<file path="config.mk">
export PLATFORM = asap7
export DESIGN_NAME = sequence_player
export DESIGN_NICKNAME = d
export VERILOG_FILES = /design/src/rtl/simon_pkg.sv /design/src/rtl/tick_timer.sv /design/src/rtl/sequence_player.sv
export SDC_FILE = /design/constraint.sdc
export NUM_CORES = 1
export LEC_CHECK = 0
export ABC_CLOCK_PERIOD_IN_PS = 510
export BUFFER_PORTS_ARGS = -buffer_cell BUFx2_ASAP7_75t_R
export CORE_ASPECT_RATIO = 1.5
export CORE_UTILIZATION = 60
export CORNER = TC
export CTS_BUF_LIST = BUFx4_ASAP7_75t_R
export DETAILED_ROUTE_END_ITERATION = 8
export HOLD_SLACK_MARGIN = 3.0
export PLACE_DENSITY = 0.8
export SETUP_SLACK_MARGIN = 15.0
export SLEW_MARGIN = 20
export SYNTH_ARGS = -nofsm -noshare
export SYNTH_HDL_FRONTEND = slang
export SYNTH_HIERARCHICAL = 1
export SYNTH_MINIMUM_KEEP_SIZE = 0
export SYNTH_SLANG_ARGS = --single-unit
</file>
<file path="constraint.sdc">
# times in ps, capacitances in fF
create_clock -name clk -period 510 [get_ports clk]
set_clock_uncertainty 20 [all_clocks]
set_input_delay 25.5 -clock clk [delete_from_list [all_inputs] [get_ports clk]]
set_output_delay 25.5 -clock clk [all_outputs]
set_load 2 [all_outputs]
</file>
<file path="src/rtl/simon_pkg.sv">
// Shared types and helpers for the Simon Says game blocks.
// Colours map one-to-one onto the four game LEDs.
package simon_pkg;

    typedef enum logic [1:0] {
        GREEN  = 2'd0,
        RED    = 2'd1,
        YELLOW = 2'd2,
        BLUE   = 2'd3
    } colour_t;

    typedef enum logic [2:0] {
        IDLE,
        FETCH,
        WAIT_DATA,
        PULSE_ON,
        PULSE_OFF,
        NEXT,
        DONE
    } player_state_t;

    function automatic logic [3:0] colour_to_led(input colour_t colour);
        case (colour)
            GREEN:   return 4'b0001;
            RED:     return 4'b0010;
            YELLOW:  return 4'b0100;
            default: return 4'b1000;
        endcase
    endfunction

    // Faster levels halve the window; never let it collapse to zero ticks.
    function automatic logic [15:0] scale_ticks(input logic [15:0] base,
                                                input logic [1:0]  speed);
        logic [15:0] scaled;
        scaled = base >> speed;
        return (scaled == 16'd0) ? 16'd1 : scaled;
    endfunction

endpackage

</file>
<file path="src/rtl/tick_timer.sv">
// Loadable down-counter with a TICK_DIV prescaler; expired is high on the
// last cycle of a window lasting ticks*TICK_DIV cycles after load.
module tick_timer #(
    parameter int TICK_DIV = 50000
) (
    input  logic        clk,
    input  logic        reset,
    input  logic        load,
    input  logic [15:0] ticks,
    output logic        expired
);

    localparam int             PW        = (TICK_DIV > 1) ? $clog2(TICK_DIV) : 1;
    localparam logic [PW-1:0]  PRESC_MAX = PW'(TICK_DIV - 1);

    logic [PW-1:0] presc_d, presc_q;
    logic [15:0]   tick_d,  tick_q;

    always_comb begin
        // NOTE: every always_comb output gets a default first so no path leaves it unassigned (no latch).
        presc_d = presc_q;
        tick_d  = tick_q;
        if (load) begin
            presc_d = PRESC_MAX;
            tick_d  = ticks - 16'd1;
        end else if (presc_q != '0) begin
            presc_d = presc_q - 1'b1;
        end else if (tick_q != '0) begin
            presc_d = PRESC_MAX;
            tick_d  = tick_q - 16'd1;
        end
    end

    always_ff @(posedge clk) begin
        // NOTE: state updates use non-blocking assignments so every flop samples pre-edge values.
        if (reset) begin
            presc_q <= '0;
            tick_q  <= '0;
        end else begin
            presc_q <= presc_d;
            tick_q  <= tick_d;
        end
    end

    assign expired = (presc_q == '0) && (tick_q == '0);

endmodule

</file>
<file path="src/rtl/sequence_player.sv">
// Plays the stored colour sequence on the game LEDs during the computer's
// turn: fetch a colour, light it for the on-window, then hold a dark gap.
module sequence_player
    import simon_pkg::*;
#(
    parameter int TICK_DIV       = 50000,
    parameter int BASE_ON_TICKS  = 400,
    parameter int BASE_OFF_TICKS = 200
) (
    input  logic       clk,
    input  logic       reset,
    input  logic       start,
    input  logic       abort,
    input  logic [5:0] round_len,
    input  logic [1:0] speed,
    output logic       mem_rd,
    output logic [5:0] mem_addr,
    input  logic [1:0] mem_data,
    output logic [3:0] led,
    output logic       busy,
    output logic       done
);

    player_state_t state_d, state_q;
    logic [5:0]    len_d, len_q;
    logic [5:0]    idx_d, idx_q;
    logic [15:0]   on_ticks_d, on_ticks_q;
    logic [15:0]   off_ticks_d, off_ticks_q;
    colour_t       colour_d, colour_q;
    logic [3:0]    led_d, led_q;
    logic          mem_rd_d, mem_rd_q;
    logic [5:0]    mem_addr_d, mem_addr_q;
    logic          busy_d, busy_q;
    logic          done_d, done_q;

    logic          timer_load;
    logic [15:0]   timer_ticks;
    logic          timer_expired;

    // One timer serves both windows: reload on entry to PULSE_ON and PULSE_OFF.
    assign timer_load  = (state_q == WAIT_DATA) || ((state_q == PULSE_ON) && timer_expired);
    assign timer_ticks = (state_q == WAIT_DATA) ? on_ticks_q : off_ticks_q;

    tick_timer #(
        .TICK_DIV (TICK_DIV)
    ) u_tick_timer (
        .clk     (clk),
        .reset   (reset),
        .load    (timer_load),
        .ticks   (timer_ticks),
        .expired (timer_expired)
    );

    always_comb begin
        state_d     = state_q;
        len_d       = len_q;
        idx_d       = idx_q;
        on_ticks_d  = on_ticks_q;
        off_ticks_d = off_ticks_q;
        colour_d    = colour_q;
        led_d       = led_q;
        mem_rd_d    = 1'b0;
        mem_addr_d  = mem_addr_q;
        busy_d      = busy_q;
        done_d      = 1'b0;

        case (state_q)
            IDLE: begin
                if (start) begin
                    if (round_len != 6'd0) begin
                        len_d       = round_len;
                        on_ticks_d  = scale_ticks(16'(BASE_ON_TICKS), speed);
                        off_ticks_d = scale_ticks(16'(BASE_OFF_TICKS), speed);
                        idx_d       = 6'd0;
                        mem_rd_d    = 1'b1;
                        mem_addr_d  = 6'd0;
                        busy_d      = 1'b1;
                        state_d     = FETCH;
                    end else begin
                        done_d  = 1'b1;
                        state_d = DONE;
                    end
                end
            end
            FETCH: state_d = WAIT_DATA;
            WAIT_DATA: begin
                colour_d = colour_t'(mem_data);
                led_d    = colour_to_led(colour_t'(mem_data));
                state_d  = PULSE_ON;
            end
            PULSE_ON: begin
                led_d = colour_to_led(colour_q);
                if (timer_expired) begin
                    led_d   = 4'b0000;
                    state_d = PULSE_OFF;
                end
            end
            PULSE_OFF: begin
                if (timer_expired) state_d = NEXT;
            end
            NEXT: begin
                if (idx_q == len_q - 6'd1) begin
                    done_d  = 1'b1;
                    busy_d  = 1'b0;
                    state_d = DONE;
                end else begin
                    idx_d      = idx_q + 6'd1;
                    mem_rd_d   = 1'b1;
                    mem_addr_d = idx_q + 6'd1;
                    state_d    = FETCH;
                end
            end
            default: state_d = IDLE;
        endcase

        if (abort) begin
            state_d  = IDLE;
            idx_d    = 6'd0;
            led_d    = 4'b0000;
            mem_rd_d = 1'b0;
            busy_d   = 1'b0;
            done_d   = 1'b0;
        end
    end

    always_ff @(posedge clk) begin
        if (reset) begin
            state_q     <= IDLE;
            len_q       <= 6'd0;
            idx_q       <= 6'd0;
            on_ticks_q  <= 16'd0;
            off_ticks_q <= 16'd0;
            colour_q    <= GREEN;
            led_q       <= 4'b0000;
            mem_rd_q    <= 1'b0;
            mem_addr_q  <= 6'd0;
            busy_q      <= 1'b0;
            done_q      <= 1'b0;
        end else begin
            state_q     <= state_d;
            len_q       <= len_d;
            idx_q       <= idx_d;
            on_ticks_q  <= on_ticks_d;
            off_ticks_q <= off_ticks_d;
            colour_q    <= colour_d;
            led_q       <= led_d;
            mem_rd_q    <= mem_rd_d;
            mem_addr_q  <= mem_addr_d;
            busy_q      <= busy_d;
            done_q      <= done_d;
        end
    end

    assign led      = led_q;
    assign mem_rd   = mem_rd_q;
    assign mem_addr = mem_addr_q;
    assign busy     = busy_q;
    assign done     = done_q;

endmodule
</file>
After elaboration in Yosys (flattened, before gate mapping)
Index checks and enable logic that the tools add are counted.

Memories kept: 0. Flip-flop bits (word level): 94. ROM bits: 0. Logic and storage cells: 98. Bits in writable memories: 0. Bits in latches: 0. Output and inout bits: 13.

Divide/modulo/power cells: 0. Shift-type cells: 2. Add/subtract/negate cells: 5. Multipliers: 0. Reductions and logical operators: 25. Bitwise operators: 0. Magnitude comparators: 0. Muxes and demuxes: 35. Equal/unequal tests: 17.

Operators with widths (number): 16-bit two-way mux (9); 16-bit logical NOT (4); 16-bit by 1-bit subtractor with 16-bit output, second input constant (3); 16-bit nonzero test (2); 4-bit case mux with 3 select lines (2); 6-bit two-way mux (3); 3-bit case mux with 6 select lines (1); 8-bit by 2-bit right shift with 16-bit output, first input constant (1); 9-bit by 2-bit right shift with 16-bit output, first input constant (1); 3-bit two-way mux (5); 2-bit != test, second input constant (7); 6-bit case mux with 2 select lines (1); 1-bit two-way mux (9); 4-bit case mux with 2 select lines (1); 4-bit AND reduction (2); 2-bit nonzero test (4); 6-bit by 1-bit adder with 6-bit output, second input constant (1); 3-bit by 2-bit == test with 1-bit output, second input constant (2); 3-bit == test, second input constant (2); 6-bit == test (1); 1-bit case mux with 2 select lines (3); 3-bit AND reduction (2); 6-bit nonzero test (1); 6-bit by 1-bit subtractor with 6-bit output, second input constant (1); other kinds (11) (16).

Logic depth before layout (Yosys ltp)
Gate-level depths: netlist (run 1).

Depth in word-level cells: 6. Mapped depth: 14. Depth with buffers taken out: 11.

By module
The synthesis (run 1) kept the hierarchy.

Modules (own cells, without submodules): tick_timer (times used 1, seq. area each 9.331 um^2, cells an instance 266, area an instance 33.942 um^2); sequence_player (times used 1, seq. area each 11.081 um^2, cells an instance 249, area an instance 30.895 um^2).

Least setup slack after synthesis (run 1)
No wires, ideal clock.

Path kind: register to register. Start: reg u_tick_timer.presc_q[8]. End: reg u_tick_timer.tick_q[11]. Path buffers: 3. Period minus slack after synthesis: 490.6 ps. Required time: 469.1 ps. Setup slack: 19.4 ps. Data arrival time: 449.7 ps. Cell stages (with the launch flop): 15. Setup time: 20.9 ps. Cells stage by stage: DFFHQNx1 AND5x1 AND4x2 NAND2x1 INVx1 OA21x2 BUFx6f INVx3 BUFx6f OR3x2 AOI21x1 BUFx6f AND4x1 XNOR2x2 OAI21x1.

Longest elaborated chain between the ends: 6. Elaborated cells between the ends (all ways): 9. Those cells by class: eq/ne (1); mux (1); reduce/logical (7).

Ends and longest elaborated chain: from (decl) (RTL line tick_timer.sv:16) `logic [PW-1:0] presc_d, presc_q;`; from (signal assigned) (RTL line tick_timer.sv:40) `presc_q <= presc_d;`; 16-bit logical NOT * (RTL line tick_timer.sv:45) `assign expired = (presc_q == '0) && (tick_q == '0);`; 1-bit logical AND * (RTL line tick_timer.sv:45); net timer_expired (RTL line sequence_player.sv:38) `logic timer_expired;`; 1-bit logical AND * (RTL line sequence_player.sv:41) `assign timer_load = (state_q == WAIT_DATA) || ((state_q == PULSE_ON) && timer_expired);`; 1-bit logical OR * (RTL line sequence_player.sv:41); net timer_load (RTL line sequence_player.sv:36) `logic timer_load;`; 2-bit != test (no source line) or 2-bit nonzero test (tied branches); 2-bit AND reduction (no source line); to (signal assigned) (RTL line tick_timer.sv:41) `tick_q <= tick_d;`; to (decl) (RTL line tick_timer.sv:17) `logic [15:0] tick_d, tick_q;`.

The timed path passes the listed nets; every way through them passes the cells marked *. A chain may end at the register's enable or synchronous reset.

Worst setup path in the final report (run 1)
Start: reg u_tick_timer.presc_q[11]. End: reg u_tick_timer.tick_q[15].

Same word-level chain as after synthesis.

==> flow_metrics.tcl, run 1 <==
set metrics [dict create \
    slowest_stage "DFFHQNx1" \
    cts_tree "built" \
    outcome "completed" \
    seq_area_frac_synth_pct 31.5 \
    rsz0062_at_grt "no" \
    grt_pass1_wl_um 2070 \
    antennaDiodeCount 0 \
    ys_ff_latch 70 \
    die_area_sq_um 154 \
    synth_area_per_cell_sq_um 0.126 \
    drcViolationCount 0 \
    rows 46 \
    fillCellCount 535 \
    crit_top_cell "AND4x2" \
    critPathMaxStageDelay_ps 62 \
    die_y_um 14.7 \
    grt_use_total_pct 10.4 \
    cts_buffers 9 \
    cp_num_buf_inv 2 \
    critPathCaptureType "flop" \
    hp-class "input port to flop" \
    cts_resized 0 \
    max-slew-margin-rel_pct 45.1 \
    rrSetupSlack_ps 27 \
    p_per_area_nw_per_um2 12400 \
    dr.first_iter.drc_count 58 \
    setup_viol_count_final 0 \
    worst-setup-path-type "flop to flop" \
    ant_nets 0 \
    first_pass_iters 4 \
    start_util_pct 62.0 \
    crit_family "simple AND/OR/NAND/NOR gates" \
    ys.flop_type "DFFHQNx1" \
    drt-total-wl_um 1290 \
    die_width_um 10.5 \
    slew_viol_final 0 \
    htree_levels 3 \
    synth_cells 515 \
    gp_congestion 0.571 \
    drt-m2-wl_um 424 \
    ys_warn_count 33 \
    grt_max_degree 23 \
    irDropWorstVdd_v 0.00330 \
    ios 27 \
    vias_per_cell 7.09 \
    synthArstFlopShare_pct 0 \
    grt_remaining_overflow 0 \
    fin_util_pct 70.5 \
    vias 4892 \
    clk_pin_slew_ps 24 \
    ys_top_cells_by_count "DFFHQNx1, INVx1, NAND2x1, AND2x2, OA21x2" \
    final-hold-violation-count 0 \
    cts_buffer_depth 2 \
    synth_top_area_share_pct 31.5 \
    arrival_ps 515 \
    cp.required_ps 542 \
    place_ws_ps -6.66 \
    wl_m4_um 67 \
    route.m3.wl_um 765 \
    syn_area_sq_um 64.8 \
    fin_crit_ps 483 \
    portBuffers 26 \
    p_leak_nw 67.7 \
    syn_to_final_growth_pct 13.7 \
    yosysMostFrequentCell "DFFHQNx1" \
    crit_path_cell_trace "AND5x1, AND4x2, NAND2x1, INVx1, OA21x2, BUFx3, NOR2x1, AO21x1, AOI211x1, AND4x2, AND3x1, OR3x1" \
    cap_violations 0 \
    max_freq_mhz 2070 \
    cts.sinks 70 \
    dpl.hpwl_um 937 \
    wl_per_cell_um 1.86 \
    worstMarginPinSlew_ps 176 \
    worst_slack_ps 26.7 \
    startpoint_type "flop" \
    synth.area.top_cells "DFFHQNx1, NAND2x1, XNOR2x2, AND2x2, OA21x2" \
    ys_types 45 \
    final_layout_size_suffix_gt1_share_pct 40.1 \
    synth_top_area_cell "DFFHQNx1" \
    grt_pass1_vias 4605 \
    core_sq_um 105 \
    root_buffer "BUFx4" \
    path_max_fanout 14 \
    final_nets 607 \
    clock_latency_ps 64 \
    min_period_over_period_pct 94.8 \
]
-- metal layers --
| metal | global-route usage [%] | share of wire (%) | up-vias |
|---|---|---|---|
| M1 | - | - | 1973 |
| M2 | 18.5 | 33 | 2678 |
| M3 | 26.1 | 59 | 208 |
| M4 | 2.15 | 5.2 | 30 |
| M5 | 2.82 | 1.9 | 3 |
| M6 | 0 | 0.16 | 0 |
| M7 | 0 | 0 | - |
-- per-stage QoR --
stage | instance area (sq um) | instances | power (mW) | hold WS (ps) | setup TNS [ps]
CTS | 73.7 | 689 | 0.907 | 4.20 | 0
floorplan | 65.3 | 525 | 0.717 | 23.2 | 0
global placement | 69.6 | 640 | 0.769 | 32.1 | 0
detailed placement | 69.6 | 640 | 0.774 | 32.6 | -6.66
global route | 73.7 | 690 | 0.938 | 3.04 | 0
finish | 73.7 | 690 | 0.913 | 6.19 | 0
-- cell families (layout without fill, tap and decap cells) --
logic type / Yosys count / in the layout / synth area share, %
buffers and inverters: 74 / 147 / 6.79
DFF: 70 / 70 / 31.5
AOI/OAI and AO/OA: 127 / 127 / 23.0
other: 1 / 11 / 0.0675
and+or+nand+nor: 215 / 215 / 31.7
xor gates and xnor gates: 28 / 28 / 6.93
-- where the power goes --
| part | switching [mW] | total (mW) | internal, mW |
|---|---|---|---|
| sequential | 0.0302 | 0.250 | 0.220 |
| combinational | 0.265 | 0.561 | 0.296 |
| clock | 0.0610 | 0.101 | 0.0402 |
| total | 0.357 | 0.913 | 0.556 |
-- registers in the layout, summed over array words and instances, names as in the netlist, 4 cells and up --
signal,count
off_ticks_q,5
len_q,6
idx_q,6
u_tick_timer/tick_q,16
mem_addr,6
u_tick_timer/presc_q,16
led,4
-- final timing paths --
kind                            startpoint                       to  depth (start not counted)
hold reg to reg                mem_addr[5]              mem_addr[5]                          1
hold / removal                 mem_data[1]                   led[3]                          4
setup reg to reg  u_tick_timer/presc_q[11]  u_tick_timer/tick_q[15]                         12
setup / recovery  u_tick_timer/presc_q[11]  u_tick_timer/tick_q[15]                         12
-- area by class of cell --
type / instances / area, sq um / share of cell area (%)
Sequential cell: 70 / 20.4 / 27.7
Clock buffer: 10 / 1.02 / 1.38
Tie cell: 11 / 0.481 / 0.652
Tap cell: 92 / 2.68 / 3.64
Multi-Input combinational cell: 370 / 40.0 / 54.2
Inverter: 48 / 2.13 / 2.89
Clock inverter: 6 / 0.467 / 0.633
Timing Repair Buffer: 83 / 6.58 / 8.92
-- cells in the final DEF (no fill, tap or decap), types with 3 or more instances in the layout --
master,count
AND5x1,6
NOR2x1,24
OR5x1,4
OR4x1,9
AOI211x1,5
BUFx3,31
XOR2x2,10
AOI21x1,14
AO32x1,11
NAND2x1,45
OR2x2,14
INVx1,47
AND4x2,4
AO21x2,3
AND2x2,31
NAND3x1,3
INVx3,3
AND3x1,24
OR3x1,20
AO21x1,22
OA21x2,26
OAI21x1,6
OA211x2,22
DFFHQNx1,70
TIELOx1,11
XNOR2x2,18
OAI22x1,8
BUFx4,10
AND4x1,23
BUFx2,51
-- worst reg2reg max path: stages (launching register included) --
cell and delay (ps):
DFFHQNx1 62, AND5x1 48, AND4x2 51, NAND2x1 17, INVx1 18, OA21x2 41, BUFx3 41, NOR2x1 17
AO21x1 38, AOI211x1 30, AND4x2 46, AND3x1 27, OR3x1 17
-- repair_timing --
action / 4_1_cts / 5_1_grt
hold buffers: 25 / 0
pin swaps: 1 / 0
setup buffers: 8 / 1
hold endpoints to repair: 31 / 0
setup endpoints to repair: 7 / 3
Note: power is estimated with default switching activity, not from simulation.
==> run 2: changes to the inputs <==
Settings changed: ABC_CLOCK_PERIOD_IN_PS 510 to 527, SLEW_MARGIN 20 to 10.
Clock period 510 ps to 527 ps, I/O delays scaled along.
==> run 2 against run 1 <==
Net effect:
- register-to-register slack better by 3 ps
- total power down 4.8%
- worst hold slack improved by 0.60 ps
- critical path type unchanged
==> flow_metrics.tcl, run 2 (synthesis results as in run 1) <==
set metrics [dict create \
    fin_crit_ps 498 \
    wl_per_cell_um 1.89 \
    ios 27 \
    die_area_sq_um 154 \
    htree_levels 3 \
    outcome "completed" \
    first_pass_iters 4 \
    seqCellArea_sq_um 20.4 \
    path_max_fanout 11 \
    arrival_ps 537 \
    total_power_mw 0.868 \
    final_nets 598 \
    max_freq_mhz 2010 \
    portBuffers 26 \
    place_area_sq_um 68.7 \
    clock_latency_ps 64 \
    final_common_cell "DFFHQNx1" \
    antennaDiodeCount 0 \
    cts_buffer_depth 2 \
    vias 4945 \
    gp_congestion 0.576 \
    root_buffer "BUFx4" \
    rows 46 \
    grt_pass1_wl_um 2110 \
    fin_util_pct 69.9 \
    core_sq_um 105 \
    hold-worst-slack_ps 6.79 \
    min_period_over_period_pct 94.5 \
    worst-setup-path-type "flop to flop" \
    final_cell_mix "DFFHQNx1, BUFx2, INVx1" \
    startpoint_type "flop" \
    grt_max_degree 23 \
    reg_top3 "u_tick_timer/presc_q: 16 flops, u_tick_timer/tick_q: 16 flops" \
    grt_remaining_overflow 0 \
    grt_pass1_vias 4680 \
    irDropWorstVdd_v 0.00389 \
    critPathCaptureType "flop" \
    cts_tree "built" \
    start_util_pct 62.0 \
    drt-total-wl_um 1290 \
    setup-tns-final_ps 0 \
    max-slew-margin-rel_pct 43.7 \
    final_area_sq_um 73.1 \
    setup_viol_count_final 0 \
    final_layout_size_suffix_gt1_share_pct 39.3 \
    cts_buffers 9 \
    cap_violations 0 \
    die_width_um 10.5 \
    ant_nets 0 \
    worstMarginPinSlew_ps 180 \
    dpl.hpwl_um 926 \
    syn_to_final_growth_pct 12.8 \
    grt_use_total_pct 10.6 \
    highest_layer "M5" \
    multi_input_area_sq_um 40.2 \
    final-hold-violation-count 0 \
    drt-m2-wl_um 430 \
    rsz0062_at_grt "no" \
    p_per_area_nw_per_um2 11900 \
    clk_pin_slew_ps 24 \
    p_leak_nw 66.4 \
    wl_m4_um 72 \
    drcViolationCount 0 \
    slew_viol_final 0 \
    cts.sinks 70 \
    vias_per_cell 7.27 \
    cp.required_ps 567 \
    dr.first_iter.drc_count 100 \
    hp-class "input port to flop" \
    route.m3.wl_um 749 \
    die_y_um 14.7 \
    fillCellCount 556 \
]
run 2: changes by cell type in the layout (fill, tap and decap cells not counted):
cell | previous run | this run
INVx4 | 0 | 2
BUFx4 | 10 | 9
BUFx3 | 31 | 22
INVx2 | 2 | 1
BUFx6f | 1 | 2
INVx5 | 2 | 1
AND5x2 | 1 | 2
BUFx2 | 51 | 50
AND5x1 | 6 | 5
run 2: where the power goes:
group	switching, mW	internal (mW)	leakage (nW)	total [mW]
clock	0.0609	0.0357	1.61	0.0967
combinational	0.245	0.277	49.2	0.522
sequential	0.0362	0.213	15.6	0.249
run 2: routing by layer:
metal,global-route usage (%),vias up
M1,-,1954
M2,19.4,2751
M3,25.5,206
M4,2.51,34
M5,3.12,0
M6,0,0
M7,0,-
run 2: final timing paths:
kind,startpoint,endpoint,slack (ps),cells past startpoint
max,u_tick_timer/presc_q[9],u_tick_timer/tick_q[12],29,11
min,mem_data[0],led[1],7,4
max reg2reg,u_tick_timer/presc_q[9],u_tick_timer/tick_q[12],29,11
min reg2reg,mem_addr[3],mem_addr[3],33,1
run 2: layout make-up:
cell class                 count  share of cell area [%]
inverter                      48                    2.91
clock buffer                   9                    1.26
clock inverter                 6                   0.658
tie                           11                   0.658
sequential                    70                    27.9
timing repair buffer          74                    8.02
multi-input combinational    370                    54.9
tap                           92                    3.67
run 2: critical path, stage by stage, from the launching register on:
cell,delay (ps)
DFFHQNx1,70
AND5x2,51
AND4x2,50
NAND2x1,16
INVx1,17
OA21x2,42
INVx3,25
OR4x1,48
AO221x1,45
OR5x1,51
AO21x1,23
OA211x2,31
run 2: repair_timing:
action | 4_1_cts | 5_1_grt
setup buffers | 7 | 4
hold buffers | 24 | 0
pin swaps | 0 | 0
gates resized for setup | 0 | 1
endpoints found under the hold margin | 31 | 0
setup endpoints to repair | 9 | 8
run 2: per-stage QoR:
step / std cells / setup WS (ps)
global route: 680 / 16.1
detailed placement: 630 / -14.5
floorplan: 525 / 36.4
CTS: 676 / 24.4
global placement: 630 / -1.85
finish: 680 / 29.2
==> run 3: changes to the inputs <==
Settings changed: ABC_AREA set to 1.
==> run 3 against run 2 <==
Net effect:
- core utilization down 2.5 points
- setup slack worse by 0.45 ps
- wire length down 4.0%
- critical path type unchanged
- largest cell class unchanged
==> flow_metrics.tcl, run 3 <==
set metrics [dict create \
    outcome "completed" \
    cts_buffers 9 \
    p_per_area_nw_per_um2 11800 \
    fin_cells 790 \
    combPwrFrac_pct 62.1 \
    p_int_mw 0.511 \
    arrival_ps 528 \
    cts_buffer_depth 2 \
    rrSetupSlack_ps 29 \
    ys_types 33 \
    ys_warn_count 33 \
    startpoint_type "flop" \
    rows 49 \
    cts_resized 0 \
    final_common_cell "INVx1" \
    p_leak_nw 68.6 \
    rsz0062_at_grt "no" \
    swShare_pct 45.9 \
    cts_tree "built" \
    setup_viol_count_final 0 \
    clk_pin_slew_ps 23 \
    slowest_stage "DFFHQNx1" \
    startpoint "u_tick_timer/presc_q[0]" \
    clock_latency_ps 63 \
    worstRegToRegCells 13 \
    drt-total-wl_um 1240 \
    critPathMaxStageDelay_ps 68 \
    critPathCaptureType "flop" \
    setup-tns-final_ps 0 \
    core_sq_um 119 \
    worstMarginPinSlew_ps 187 \
    r2r-end "u_tick_timer/tick_q[13]" \
    seq_area_frac_synth_pct 28.0 \
    syn_area_sq_um 72.8 \
    grt_use_total_pct 9.32 \
    final-hold-violation-count 0 \
    dr.first_iter.drc_count 65 \
    reg_top3 "u_tick_timer/presc_q: 16 flops, u_tick_timer/tick_q: 16 flops" \
    die_y_um 15.5 \
    irDropWorstVdd_v 0.00427 \
    final_cell_mix "INVx1, NOR2x1, NAND2x1" \
    reg2reg_from "u_tick_timer/presc_q[0]" \
    p_sw_mw 0.434 \
    synth_cells 625 \
    drcViolationCount 0 \
    clockPowerShare_pct 10.0 \
    post-place-cells 741 \
    crit_path_cell_trace "AND4x2, NAND2x2, NOR2x1, AND5x1, AO21x2, BUFx3, OAI21x1, NOR2x1, NAND2x1, NOR2x1, NAND2x1, XOR2x1, AOI21x1" \
    route.m3.wl_um 725 \
    worstSetupEndpoint "u_tick_timer/tick_q[13]" \
    total_power_mw 0.946 \
    synthArstFlopShare_pct 0 \
    pwr-share-seq_pct 27.9 \
    root_buffer "BUFx4" \
    crit_top_cell "NOR2x1" \
    hp-class "input port to flop" \
    ios 27 \
    ant_nets 0 \
    path_max_fanout 29 \
    htree_levels 3 \
    gp_congestion 0.531 \
    dpl.hpwl_um 956 \
    ys.flop_type "DFFHQNx1" \
    worst-setup-path-type "flop to flop" \
    wl_m4_um 57 \
    grt_pass1_wl_um 2130 \
    ys_ff_latch 70 \
    synth.area.top_cells "DFFHQNx1, NOR2x1, NAND2x1, AOI21x1, OAI21x1" \
    drt-m2-wl_um 425 \
    wl_per_cell_um 1.56 \
    first_pass_iters 4 \
    grt_remaining_overflow 0 \
    ys_top_cells_by_count "INVx1, NOR2x1, NAND2x1, DFFHQNx1, AOI21x1" \
    max_freq_mhz 2010 \
    syn_to_final_growth_pct 9.77 \
    min_period_over_period_pct 94.5 \
    cap_violations 0 \
    die_width_um 11.0 \
    antennaDiodeCount 0 \
    slew_viol_final 0 \
    fin_crit_ps 498 \
    final_nets 701 \
    vias_per_cell 6.34 \
    max-slew-margin-rel_pct 41.5 \
    grt_pass1_vias 5052 \
    start_util_pct 61.4 \
    synth_top_area_cell "DFFHQNx1" \
    yosysMostFrequentCell "INVx1" \
    final_layout_size_suffix_gt1_share_pct 26.3 \
    synth_top_area_share_pct 28.0 \
    synth_area_per_cell_sq_um 0.117 \
    portBuffers 26 \
    cp.required_ps 557 \
    cts.sinks 70 \
    vias 5009 \
    die_area_sq_um 170 \
    grt_max_degree 30 \
]
==> run 3: what timing repair did <==
item | in CTS | in global routing
setup buffers | 0 | 0
hold buffers | 33 | 0
setup endpoints to repair | 0 | 0
endpoints found under the hold margin | 19 | 0
==> run 3: layer usage <==
layer | track usage [%] | vias up | part of all wire [%]
M7 | 0 | - | 0
M4 | 2.04 | 27 | 4.6
M3 | 22.6 | 144 | 59
M2 | 17.1 | 2722 | 34
M5 | 2.57 | 0 | 2.3
M1 | - | 2116 | -
M6 | 0 | 0 | 0
==> run 3: per-stage QoR <==
stage | util, % | hold WS, ps | cell area [sq um] | setup WS (ps)
floorplan | - | 15.8 | 73.2 | 67.3
global placement | 64.2 | 35.6 | 76.1 | 40.4
detailed placement | 64.2 | 36.0 | 76.1 | 34.3
CTS | 67.4 | 3.21 | 79.9 | 34.8
global route | 67.4 | 4.18 | 79.9 | 15.5
finish | 67.4 | 6.47 | 79.9 | 28.8
==> run 3: critical path, delay by kind of cell, from the launching register on <==
family | cells | cell delay [ps]
XOR/XNOR | 1 | 27
flip-flops | 1 | 68
AND/OR/NAND/NOR | 8 | 207
AO/OA/AOI/OAI | 3 | 86
buffers and inverters | 1 | 59
==> run 3: power groups by stage <==
stage / logic (mW) / registers [mW] / clock network (mW)
final: 0.588 / 0.264 / 0.0943
after global placement: 0.576 / 0.271 / 0
after detailed placement: 0.582 / 0.271 / 0
after floorplan: 0.541 / 0.265 / 0
after CTS: 0.588 / 0.264 / 0.0956
after global routing: 0.614 / 0.267 / 0.100
==> run 3: area by class of cell <==
cell class	count	area (sq um)
clock buffer	9	0.919
clock inverter	7	0.481
multi-input combinational	439	45.9
fill	652	38.7
timing repair buffer	64	4.80
tap	98	2.86
tie	9	0.394
inverter	94	4.18
sequential	70	20.4
==> run 3: logic make-up (layout without fill, tap and decap cells) <==
| group | Yosys count | after routing | share of synthesized area (%) |
|---|---|---|---|
| xor+xnor | 21 | 21 | 4.70 |
| buf+inv | 115 | 174 | 8.91 |
| compound gates | 146 | 146 | 22.0 |
| simple gates | 272 | 272 | 36.3 |
| other cells | 1 | 9 | 0.0601 |
| flops | 70 | 70 | 28.0 |
==> run 3: worst min-delay path by stage <==
| stage | start | endpoint | slack (ps) | cells after the start |
|---|---|---|---|---|
| 3_3_place_gp | round_len[4] | len_q[4] | 36 | 2 |
| 2_1_floorplan | speed[0] | off_ticks_q[2] | 16 | 2 |
| 5_1_grt | mem_data[1] | led[1] | 4 | 5 |
| 4_1_cts | mem_data[1] | led[1] | 3 | 5 |
| 6_report | mem_data[1] | led[1] | 6 | 5 |
| 3_5_place_dp | round_len[4] | len_q[4] | 36 | 2 |
